--- config.mk ---
export PLATFORM = ihp-sg13g2
export DESIGN_NAME = alu_seq_muldiv
export DESIGN_NICKNAME = d
export VERILOG_FILES = /design/src/rtl/alu_seq_muldiv.sv
export SDC_FILE = /design/constraint.sdc
export NUM_CORES = 1
export LEC_CHECK = 0
export BUFFER_PORTS_ARGS = -buffer_cell sg13g2_buf_2
export CAP_MARGIN = 15
export CELL_PAD_IN_SITES_DETAIL_PLACEMENT = 1
export CELL_PAD_IN_SITES_GLOBAL_PLACEMENT = 1
export CORE_MARGIN = 24
export CORE_UTILIZATION = 48
export DETAILED_ROUTE_END_ITERATION = 7
export GPL_TIMING_DRIVEN = 1
export HOLD_SLACK_MARGIN = 0.06
export PLACE_DENSITY_LB_ADDON = 0.1
export SYNTH_ARGS = -nofsm -noshare
export SYNTH_HDL_FRONTEND = slang
export SYNTH_SLANG_ARGS = --single-unit
--- constraint.sdc ---
create_clock -name clk -period 4.3 [get_ports clk]
set_input_delay 0.215 -clock clk [delete_from_list [all_inputs] [get_ports clk]]
set_output_delay 0.215 -clock clk [all_outputs]
set_load 0.05 [all_outputs]
--- src/rtl/alu_seq_muldiv.sv ---
`default_nettype none
// ============================================================================
// Module   : alu_seq_muldiv
// Brief    : WIDTH-bit sequential ALU. Single-cycle AND/OR/ADD/SUB/SLT plus
//            iterative unsigned shift-add multiply and restoring divide,
//            with a start/busy/done handshake and registered results.
// Revision : 1.0 - initial release
// ============================================================================
module alu_seq_muldiv #(
  parameter int WIDTH = 32
) (
  input  logic             clk,
  input  logic             reset,
  input  logic             i_start,
  input  logic [2:0]       i_op,
  input  logic [WIDTH-1:0] i_first,
  input  logic [WIDTH-1:0] i_second,
  output logic [WIDTH-1:0] o_result,
  output logic [WIDTH-1:0] o_result_hi,
  output logic             o_zero,
  output logic             o_overflow,
  output logic             o_div_by_zero,
  output logic             o_busy,
  output logic             o_done
);

  localparam int             c_CW       = $clog2(WIDTH + 1);
  localparam logic [c_CW-1:0] c_CNT_LAST = c_CW'(WIDTH);

  localparam logic [2:0] c_OP_AND   = 3'b000;
  localparam logic [2:0] c_OP_OR    = 3'b001;
  localparam logic [2:0] c_OP_ADD   = 3'b010;
  localparam logic [2:0] c_OP_MULTU = 3'b011;
  localparam logic [2:0] c_OP_DIVU  = 3'b100;
  localparam logic [2:0] c_OP_SUB   = 3'b110;
  localparam logic [2:0] c_OP_SLT   = 3'b111;

  typedef enum logic [0:0] {
    S_IDLE = 1'b0,
    S_RUN  = 1'b1
  } state_t;

  state_t r_state;
  state_t w_state_next;

  // Iteration state: r_acc holds {partial product, multiplier} for MULTU or
  // {partial remainder, dividend/quotient} for DIVU; r_opnd is the fixed
  // multiplicand or divisor.
  logic [2*WIDTH-1:0] r_acc;
  logic [WIDTH-1:0]   r_opnd;
  logic               r_is_div;
  logic [c_CW-1:0]    r_cnt;

  logic [WIDTH-1:0]   r_result;
  logic [WIDTH-1:0]   r_result_hi;
  logic               r_zero;
  logic               r_overflow;
  logic               r_div_by_zero;
  logic               r_done;

  logic               w_accept;
  logic               w_is_divu;
  logic               w_go_run;
  logic [c_CW-1:0]    w_cnt_inc;
  logic               w_last;

  logic [WIDTH-1:0]   w_sum;
  logic [WIDTH-1:0]   w_diff;
  logic               w_slt;
  logic [WIDTH-1:0]   w_sc_lo;
  logic [WIDTH-1:0]   w_sc_hi;
  logic               w_sc_ov;
  logic               w_sc_dbz;

  logic [WIDTH-1:0]   w_addend;
  logic [WIDTH:0]     w_mul_sum;
  logic [2*WIDTH-1:0] w_mul_next;
  logic [WIDTH:0]     w_div_shift;
  logic [WIDTH:0]     w_div_diff;
  logic               w_div_ok;
  logic [WIDTH-1:0]   w_div_rem;
  logic [2*WIDTH-1:0] w_div_next;
  logic [2*WIDTH-1:0] w_acc_next;

  assign w_accept  = i_start && (r_state == S_IDLE);
  assign w_is_divu = (i_op == c_OP_DIVU);
  // A divide by zero never enters RUN; it completes with the fixed result.
  assign w_go_run  = w_accept && ((i_op == c_OP_MULTU) ||
                                  (w_is_divu && (i_second != '0)));
  assign w_cnt_inc = r_cnt + 1'b1;
  assign w_last    = (r_state == S_RUN) && (w_cnt_inc == c_CNT_LAST);

  assign w_sum  = i_first + i_second;
  assign w_diff = i_first - i_second;
  assign w_slt  = $signed(i_first) < $signed(i_second);

  // One shift-add multiply step: add multiplicand if multiplier LSB set,
  // then shift the whole accumulator right by one (carry enters the top).
  assign w_addend   = r_acc[0] ? r_opnd : {WIDTH{1'b0}};
  assign w_mul_sum  = {1'b0, r_acc[2*WIDTH-1:WIDTH]} + {1'b0, w_addend};
  assign w_mul_next = {w_mul_sum, r_acc[WIDTH-1:1]};

  // One restoring divide step: shift next dividend bit into the remainder,
  // trial-subtract the divisor; bit WIDTH of the difference is the borrow.
  assign w_div_shift = r_acc[2*WIDTH-1:WIDTH-1];
  assign w_div_diff  = w_div_shift - {1'b0, r_opnd};
  assign w_div_ok    = ~w_div_diff[WIDTH];
  assign w_div_rem   = w_div_ok ? w_div_diff[WIDTH-1:0] : w_div_shift[WIDTH-1:0];
  assign w_div_next  = {w_div_rem, r_acc[WIDTH-2:0], w_div_ok};

  assign w_acc_next = r_is_div ? w_div_next : w_mul_next;

  // Single-cycle results, computed straight from the operands being accepted.
  always_comb begin
    w_sc_lo  = '0;
    w_sc_hi  = '0;
    w_sc_ov  = 1'b0;
    w_sc_dbz = 1'b0;
    case (i_op)
      c_OP_AND: w_sc_lo = i_first & i_second;
      c_OP_OR:  w_sc_lo = i_first | i_second;
      c_OP_ADD: begin
        w_sc_lo = w_sum;
        w_sc_ov = (i_first[WIDTH-1] == i_second[WIDTH-1]) &&
                  (w_sum[WIDTH-1] != i_first[WIDTH-1]);
      end
      c_OP_SUB: begin
        w_sc_lo = w_diff;
        w_sc_ov = (i_first[WIDTH-1] != i_second[WIDTH-1]) &&
                  (w_diff[WIDTH-1] != i_first[WIDTH-1]);
      end
      c_OP_SLT: w_sc_lo = {{(WIDTH-1){1'b0}}, w_slt};
      c_OP_DIVU: begin
        w_sc_lo  = '1;
        w_sc_hi  = i_first;
        w_sc_dbz = 1'b1;
      end
      default: ;
    endcase
  end

  // State register.
  always_ff @(posedge clk) begin
    if (reset) r_state <= S_IDLE;
    else       r_state <= w_state_next;
  end

  // Next-state: enter RUN for a multi-cycle op, leave after the last step.
  always_comb begin
    w_state_next = r_state;
    case (r_state)
      S_IDLE:  if (w_go_run) w_state_next = S_RUN;
      S_RUN:   if (w_last)   w_state_next = S_IDLE;
      default: w_state_next = S_IDLE;
    endcase
  end

  // Datapath: latch operands on acceptance, iterate in RUN, and update the
  // visible outputs only on completion so partial values never leak out.
  always_ff @(posedge clk) begin
    if (reset) begin
      r_acc         <= '0;
      r_opnd        <= '0;
      r_is_div      <= 1'b0;
      r_cnt         <= '0;
      r_result      <= '0;
      r_result_hi   <= '0;
      r_zero        <= 1'b1;
      r_overflow    <= 1'b0;
      r_div_by_zero <= 1'b0;
      r_done        <= 1'b0;
    end else begin
      r_done <= 1'b0;
      if (w_accept) begin
        r_cnt <= '0;
        if (w_go_run) begin
          r_is_div <= w_is_divu;
          r_opnd   <= w_is_divu ? i_second : i_first;
          r_acc    <= {{WIDTH{1'b0}}, (w_is_divu ? i_first : i_second)};
        end else begin
          r_result      <= w_sc_lo;
          r_result_hi   <= w_sc_hi;
          r_zero        <= (w_sc_lo == '0);
          r_overflow    <= w_sc_ov;
          r_div_by_zero <= w_sc_dbz;
          r_done        <= 1'b1;
        end
      end else if (r_state == S_RUN) begin
        r_acc <= w_acc_next;
        r_cnt <= w_cnt_inc;
        if (w_last) begin
          r_result      <= w_acc_next[WIDTH-1:0];
          r_result_hi   <= w_acc_next[2*WIDTH-1:WIDTH];
          r_zero        <= (w_acc_next[WIDTH-1:0] == '0);
          r_overflow    <= 1'b0;
          r_div_by_zero <= 1'b0;
          r_done        <= 1'b1;
        end
      end
    end
  end

  assign o_result      = r_result;
  assign o_result_hi   = r_result_hi;
  assign o_zero        = r_zero;
  assign o_overflow    = r_overflow;
  assign o_div_by_zero = r_div_by_zero;
  assign o_busy        = (r_state == S_RUN);
  assign o_done        = r_done;

endmodule
`default_nettype wire

==> impl_metrics.json, run 1 <==
{
  "hpwlAfterDp_mm": 95.1,
  "number_of_global_route_vias_before_repair": 22221,
  "route.final.wire_length_mm": 115,
  "io_buffers": 138,
  "register_area_sq_um": 8430,
  "fp.coreArea_sq_um": 72900,
  "timing.max_cap.violations": 0,
  "metal3_wirelength_mm": 48.6,
  "drc": 0,
  "synth_area_leaders": "dfrbpq_1 (24%), nand2_1 (8.8%), o21ai_1 (8.0%)",
  "initial_antenna_violation_count": 0,
  "worstSetupStartpointType": "register",
  "metal3_usage": 0.215,
  "drt-metal2-wl_mm": 56.3,
  "fill_cell_count": 5648,
  "setup.reg_to_reg.worst_slack_ps": 520,
  "timing.critical_path.from": "r_acc[0]",
  "synth_top_flop_cell": "dfrbpq_1",
  "global_route.usage.metal4": 0.0159,
  "worst-path-max-fanout": 8,
  "finalHoldViolations": 0,
  "hold_class": "in -> reg",
  "postRouteAntennaNets": 0,
  "critPathCapture": "o_result_hi[30]",
  "crit-reg2reg-capture": "o_result_hi[30]",
  "chip_height_um": 320,
  "synthCells": 3009,
  "effective_utilization_at_floorplan": 0.486,
  "insertion_delay_ps": 400,
  "antenna-diode-count": 0,
  "slew-limit-headroom": 0.713,
  "critPathRequiredTime_ps": 4550,
  "vias_per_std_cell": 6.94,
  "groute.usage.overall": 0.143,
  "postLayoutCellArea_sq_um": 38100,
  "post_cts_resize_count": 0,
  "clkSlewWorstSetupHoldPaths_ps": 30,
  "yosysTopAreaCellShare": 0.238,
  "finalHoldWorstSlack_ps": 163,
  "critPathArrivalTime_ps": 4030,
  "fanout_violations": 1,
  "fmax_mhz": 264,
  "report.final.slew_viol_count": 0,
  "static-leakage-power_nw": 1970,
  "report.final.setup_viol": 0,
  "top_level_ports": 139,
  "synth-warning-count": 1,
  "run_status": "complete, but fails checks",
  "timing.clock.skew_ps": 15.6,
  "die_width_um": 320,
  "detailed_place.area_sq_um": 36500,
  "mappedNetlistArea_sq_um": 35400,
  "maximum_number_of_pins_on_one_net_before_global_route_repair": 17,
  "pwr_dens_nw_per_um2": 137,
  "busiest_layer": "Metal2",
  "clock_tree.htree_level_count": 5,
  "routed_wire_length_per_instance_um": 34.8,
  "synthesized_area_per_cell_sq_um": 11.8,
  "cts_made_buffers": 49,
  "finalWorstPathRequiredPeriod_ps": 3780,
  "use_metal2": 0.358,
  "cts-root-buf": "buf_8",
  "irDropWorstVdd_mv": 2.73,
  "design.die.area_sq_um": 102000,
  "total_number_of_tap_cells": 0,
  "r2r_start": "r_acc[0]",
  "finalNetCount": 3372,
  "area_grow_syn2layout_pct": 7.45,
  "yosys.area.top_type": "dfrbpq_1",
  "rr_worst_depth": 19,
  "final_layout_size_suffix_gt1_frac": 0.0670,
  "wire_length_of_the_first_global_routing_pass_mm": 170,
  "layout_utilization": 0.522,
  "cts.path.max_buffers": 3,
  "grt_setup_unrepaired": "false",
  "synth.distinct_cells": 42,
  "violated_checks": "max-fanout violations",
  "place.gp.congestion": 0.562,
  "row_count": 71,
  "min_period_over_period": 0.879,
  "fin_tns_setup_ps": 0,
  "global_route.overflow_total": 0,
  "multi_input_comb_area_sq_um": 22800,
  "total_via_count_after_detailed_routing": 22989,
  "worst_slew_pin_slew_ps": 719,
  "yosysSeqAreaShare": 0.238,
  "cts.sink_count": 172,
  "tritoncts": "built",
  "firstDrtPassIters": 5,
  "setup_crit_path_kind": "reg -> reg",
  "wl_metal4_mm": 10.2,
  "dr.first_iter.drc_count": 2138,
  "end_kind": "register",
  "synth-seq-cells": 172
}
-- metrics by stage --
| stage | std cells | total power, W | setup WS, ps |
|---|---|---|---|
| 2_1_floorplan | 3180 | 0.00316 | 1300 |
| 5_1_grt | 3312 | 0.00540 | 237 |
| 3_5_place_dp | 3249 | 0.00349 | 325 |
| 3_3_place_gp | 3249 | 0.00345 | 450 |
| 6_report | 3312 | 0.00521 | 518 |
| 4_1_cts | 3312 | 0.00518 | 566 |
-- registers in the layout (all words and copies together), names as in the netlist, 6 cells and up --
register	flops
o_result	32
r_opnd	32
r_cnt	6
r_acc	64
o_result_hi	32
-- layer usage --
layer	vias up	share of wire
Metal1	10794	-
Metal2	10996	0.49
Metal3	1176	0.42
Metal4	23	0.088
Metal5	-	0.0018
-- synth_stat cells (all sizes together), types with 11 or more instances --
cell type	instances
nand2	428
buf	376
a21oi	314
o21ai	313
nor2	300
dfrbpq	172
nand3	124
xnor2	97
a22oi	96
inv	91
nand2b	89
and2	77
nor3	73
a221oi	71
mux2	66
xor2	55
nor2b	50
a21o	45
nor4	44
or2	40
nand4	31
and3	15
nand3b	15
and4	11
-- cell usage in the layout, fill, tap and decap left out, drive strengths merged, types with 7 or more instances in the layout --
cell type and instances:
buf 496, nand2 428, a21oi 314, o21ai 313, nor2 300, dfrbpq 172, tiehi 172, nand3 124
inv 103, xnor2 97, a22oi 96, nand2b 89, and2 77, nor3 73, a221oi 71, mux2 66
xor2 55, nor2b 50, a21o 45, nor4 44, or2 40, nand4 31, nand3b 15, and3 15
and4 11, or4 7
-- final cells by class --
class | count | area share
Clock buffer | 49 | 0.0395
Clock inverter | 12 | 0.00172
Inverter | 91 | 0.0133
Multi-Input combinational cell | 2367 | 0.599
Sequential cell | 172 | 0.221
Tie cell | 172 | 0.0328
Timing Repair Buffer | 449 | 0.0928
-- worst min path at each step --
stage	startpoint	depth (start not counted)	endpoint	slack, ps
CTS	i_first[16]	3	o_result_hi[16]	140
finish	i_first[16]	3	o_result_hi[16]	160
detailed placement	o_result_hi[30]	2	o_result_hi[30]	310
global route	i_first[1]	3	o_result_hi[1]	160
floorplan	r_acc[5]	2	r_acc[5]	290
global placement	o_result_hi[30]	2	o_result_hi[30]	300
-- timing repair --
| action | 4_1_cts | 5_1_grt |
|---|---|---|
| hold endpoints to repair | 3 | 0 |
| endpoints found under the setup margin | 0 | 0 |
| hold buffers | 2 | 0 |
| setup buffers | 0 | 0 |
-- cell families after synthesis --
kind of cell / share of synthesized area
buf+inv: 0.119
mux: 0.0338
xor+xnor: 0.0623
other cells: 0.000205
compound gates: 0.236
simple gates: 0.311
flops: 0.238
-- critical path, cell delays in order (launching register included) --
cell and delay [ps]:
dfrbpq_1 300, buf_1 240, buf_1 190, a21oi_1 80, nor4_2 190, nand4_1 190, o21ai_1 310, a221oi_1 240
a21oi_2 120, o21ai_1 120, a21o_2 190, a21oi_2 100, or3_1 180, o21ai_1 200, nand4_1 100, nand4_1 210
a21oi_1 180, a22oi_1 140, nor4_2 230, a221oi_1 110
-- where the power goes --
group | internal, W | switching [W]
clock network | 0.00111 | 0.000591
logic | 0.000387 | 0.000810
registers | 0.00226 | 0.0000450
(Power assumes the default switching activity.)
==> run 2, diff against run 1 <==
--- a/config.mk
+++ b/config.mk
@@ -14,7 +14,7 @@
 export DETAILED_ROUTE_END_ITERATION = 7
 export GPL_TIMING_DRIVEN = 1
 export HOLD_SLACK_MARGIN = 0.06
-export PLACE_DENSITY_LB_ADDON = 0.1
+export PLACE_DENSITY_LB_ADDON = 0.25
 export SYNTH_ARGS = -nofsm -noshare
 export SYNTH_HDL_FRONTEND = slang
 export SYNTH_SLANG_ARGS = --single-unit
==> constraint.sdc (replaced) <==
create_clock -name clk -period 4.13 [get_ports clk]
set_input_delay 0.2065 -clock clk [delete_from_list [all_inputs] [get_ports clk]]
set_output_delay 0.2065 -clock clk [all_outputs]
set_load 0.05 [all_outputs]
==> run 2 against run 1 <==
Compared with the run above:
- the run still ends with max-fanout violations unresolved
- wire length grew 0.63%
- die area unchanged
- hold slack worse by 63 ps
- clock skew up 19 ps
- sequential power up 4%
- critical path depth grew 3
- core utilization barely moved
- clock-buffer cell count unchanged
- cell area about the same
- non-clock buffer count up 1
- sequential share of layout area hardly changed
==> impl_metrics.json, run 2 (synthesized netlist as in run 1, its figures left out) <==
{
  "layout_commonest_cell": "nand2_1",
  "critPathArrivalTime_ps": 4100,
  "initial_antenna_violation_count": 0,
  "irDropWorstVdd_mv": 4.92,
  "timing.max_cap.violations": 0,
  "fp.coreArea_sq_um": 72900,
  "chip_height_um": 320,
  "effective_utilization_at_floorplan": 0.486,
  "run_status": "complete, but fails checks",
  "end_kind": "register",
  "crit-reg2reg-capture": "o_result_hi[13]",
  "critPathRequiredTime_ps": 4390,
  "postRouteAntennaNets": 0,
  "worst-path-max-fanout": 8,
  "fanout_violations": 1,
  "drt-metal2-wl_mm": 56.3,
  "routed_wire_length_per_instance_um": 35.0,
  "worst_slew_pin_slew_ps": 644,
  "violated_checks": "max-fanout violations",
  "rr_worst_depth": 22,
  "design_power_total_w": 0.00543,
  "antenna-diode-count": 0,
  "timing.critical_path.from": "r_opnd[6]",
  "area_grow_syn2layout_pct": 7.51,
  "timing.clock.skew_ps": 34.3,
  "dr.first_iter.drc_count": 2095,
  "cts.sink_count": 172,
  "route.final.wire_length_mm": 116,
  "wire_length_of_the_first_global_routing_pass_mm": 172,
  "die_width_um": 320,
  "setup.reg_to_reg.worst_slack_ps": 290,
  "critical_path.max_stage_delay_ps": 260,
  "top_level_ports": 139,
  "number_of_global_route_vias_before_repair": 22414,
  "maximum_number_of_pins_on_one_net_before_global_route_repair": 17,
  "fmax_mhz": 260,
  "cts-root-buf": "buf_8",
  "fin_tns_setup_ps": 0,
  "drc": 0,
  "total_number_of_tap_cells": 0,
  "critical-path-slowest-cell": "buf_1",
  "clockPowerShare": 0.328,
  "groute.usage.overall": 0.145,
  "p_seq_frac": 0.442,
  "tritoncts": "built",
  "finalWorstPathRequiredPeriod_ps": 3840,
  "mostFrequentLayoutCells": "nand2_1 (428), o21ai_1 (313), buf_1 (307)",
  "cp_top_family": "simple AND/OR/NAND/NOR gates",
  "crit_chain": "buf_1, xor2_1, nor3_2, nand3_1, nor4_1, o21ai_1, a22oi_1, nor4_1, nor3_2, a21o_1, nand4_1, and3_1, a221oi_1, nor4_1, nor4_1, buf_1, buf_1, buf_1, a21oi_1, xor2_1, a21oi_1, nor3_1",
  "ctsHoldBuffers": 4,
  "hp-start": "i_first[6]",
  "report.final.slew_viol_count": 0,
  "report.final.setup_viol": 0,
  "io_buffers": 138,
  "wl_metal4_mm": 10.6,
  "layout_utilization": 0.523,
  "static-leakage-power_nw": 1960,
  "critical_path.n_buffers_inverters": 4,
  "min_period_over_period": 0.930,
  "cts.path.max_buffers": 3,
  "combPwrFrac": 0.230,
  "post_cts_resize_count": 0,
  "hpwlAfterDp_mm": 95.1,
  "path_depth": 22,
  "insertion_delay_ps": 410,
  "finalHoldViolations": 0,
  "worstSetupStartpointType": "register",
  "setup_crit_path_kind": "reg -> reg",
  "metal3_wirelength_mm": 48.9,
  "firstDrtPassIters": 5,
  "total_via_count_after_detailed_routing": 23267,
  "global_route.overflow_total": 0,
  "pwr_dens_nw_per_um2": 143,
  "clock_tree.htree_level_count": 5,
  "registers.top_by_ff_count": "r_acc",
  "final_layout_size_suffix_gt1_frac": 0.0664,
  "hold_class": "in -> reg",
  "finalNetCount": 3373,
  "row_count": 71,
  "design.die.area_sq_um": 102000,
  "critPathCapture": "o_result_hi[13]",
  "vias_per_std_cell": 7.02,
  "grt_setup_unrepaired": "false",
  "r2r_start": "r_opnd[6]",
  "number_of_flip_flops_under_the_largest_register_name": 64,
  "slew-limit-headroom": 0.743,
  "place.gp.congestion": 0.536,
  "post_cts.repair.setup_buffers": 0,
  "sw_frac_of_total": 0.279,
  "internal_power_w": 0.00392,
  "clkSlewWorstSetupHoldPaths_ps": 40,
  "cts_made_buffers": 49,
  "p_sw_w": 0.00151
}
[run 2: changes by cell type in the layout (fill, tap and decap cells not counted), sizes merged]
cell / change
dlygate4sd3: +2
buf: -1
[run 2: layer usage]
layer | part of all wire | vias up | global-route usage
Metal5 | 0.0024 | - | 0
Metal3 | 0.42 | 1201 | 0.216
Metal4 | 0.091 | 37 | 0.0209
Metal2 | 0.49 | 11233 | 0.359
Metal1 | - | 10796 | -
[run 2: power by group through the flow]
stage	logic (W)	clock network, W	registers [W]
2_1_floorplan	0.000824	0	0.00247
3_3_place_gp	0.00117	0	0.00242
3_5_place_dp	0.00121	0	0.00242
4_1_cts	0.00122	0.00179	0.00240
5_1_grt	0.00135	0.00187	0.00241
6_report	0.00125	0.00178	0.00240
[run 2: worst min path at each step]
| stage | cells past startpoint | end |
|---|---|---|
| 2_1_floorplan | 2 | r_acc[5] |
| 3_3_place_gp | 2 | r_acc[0] |
| 3_5_place_dp | 2 | o_overflow |
| 4_1_cts | 5 | r_opnd[31] |
| 5_1_grt | 3 | o_result_hi[6] |
| 6_report | 3 | o_result_hi[6] |
[run 2: metrics by stage]
stage	cell area, sq um	cells	worst slack, ps	hold slack [ps]
3_5_place_dp	36500	3248	426	296
4_1_cts	38100	3313	423	107
2_1_floorplan	36700	3180	1130	293
6_report	38100	3313	288	99.2
3_3_place_gp	36500	3248	545	291
5_1_grt	38100	3313	55.8	102
[run 2: final cells by class]
| cell class | instances | area (sq um) |
|---|---|---|
| Fill cell | 5656 | 34800 |
| Multi-Input combinational cell | 2367 | 22800 |
| Sequential cell | 172 | 8430 |
| Timing Repair Buffer | 450 | 3550 |
| Clock buffer | 49 | 1500 |
| Tie cell | 172 | 1250 |
| Inverter | 91 | 506 |
| Clock inverter | 12 | 65.3 |
[run 2: worst min-delay path: cells and delay by family]
family	cells	cell delay, ps
compound gates	2	140
buf+inv	1	70
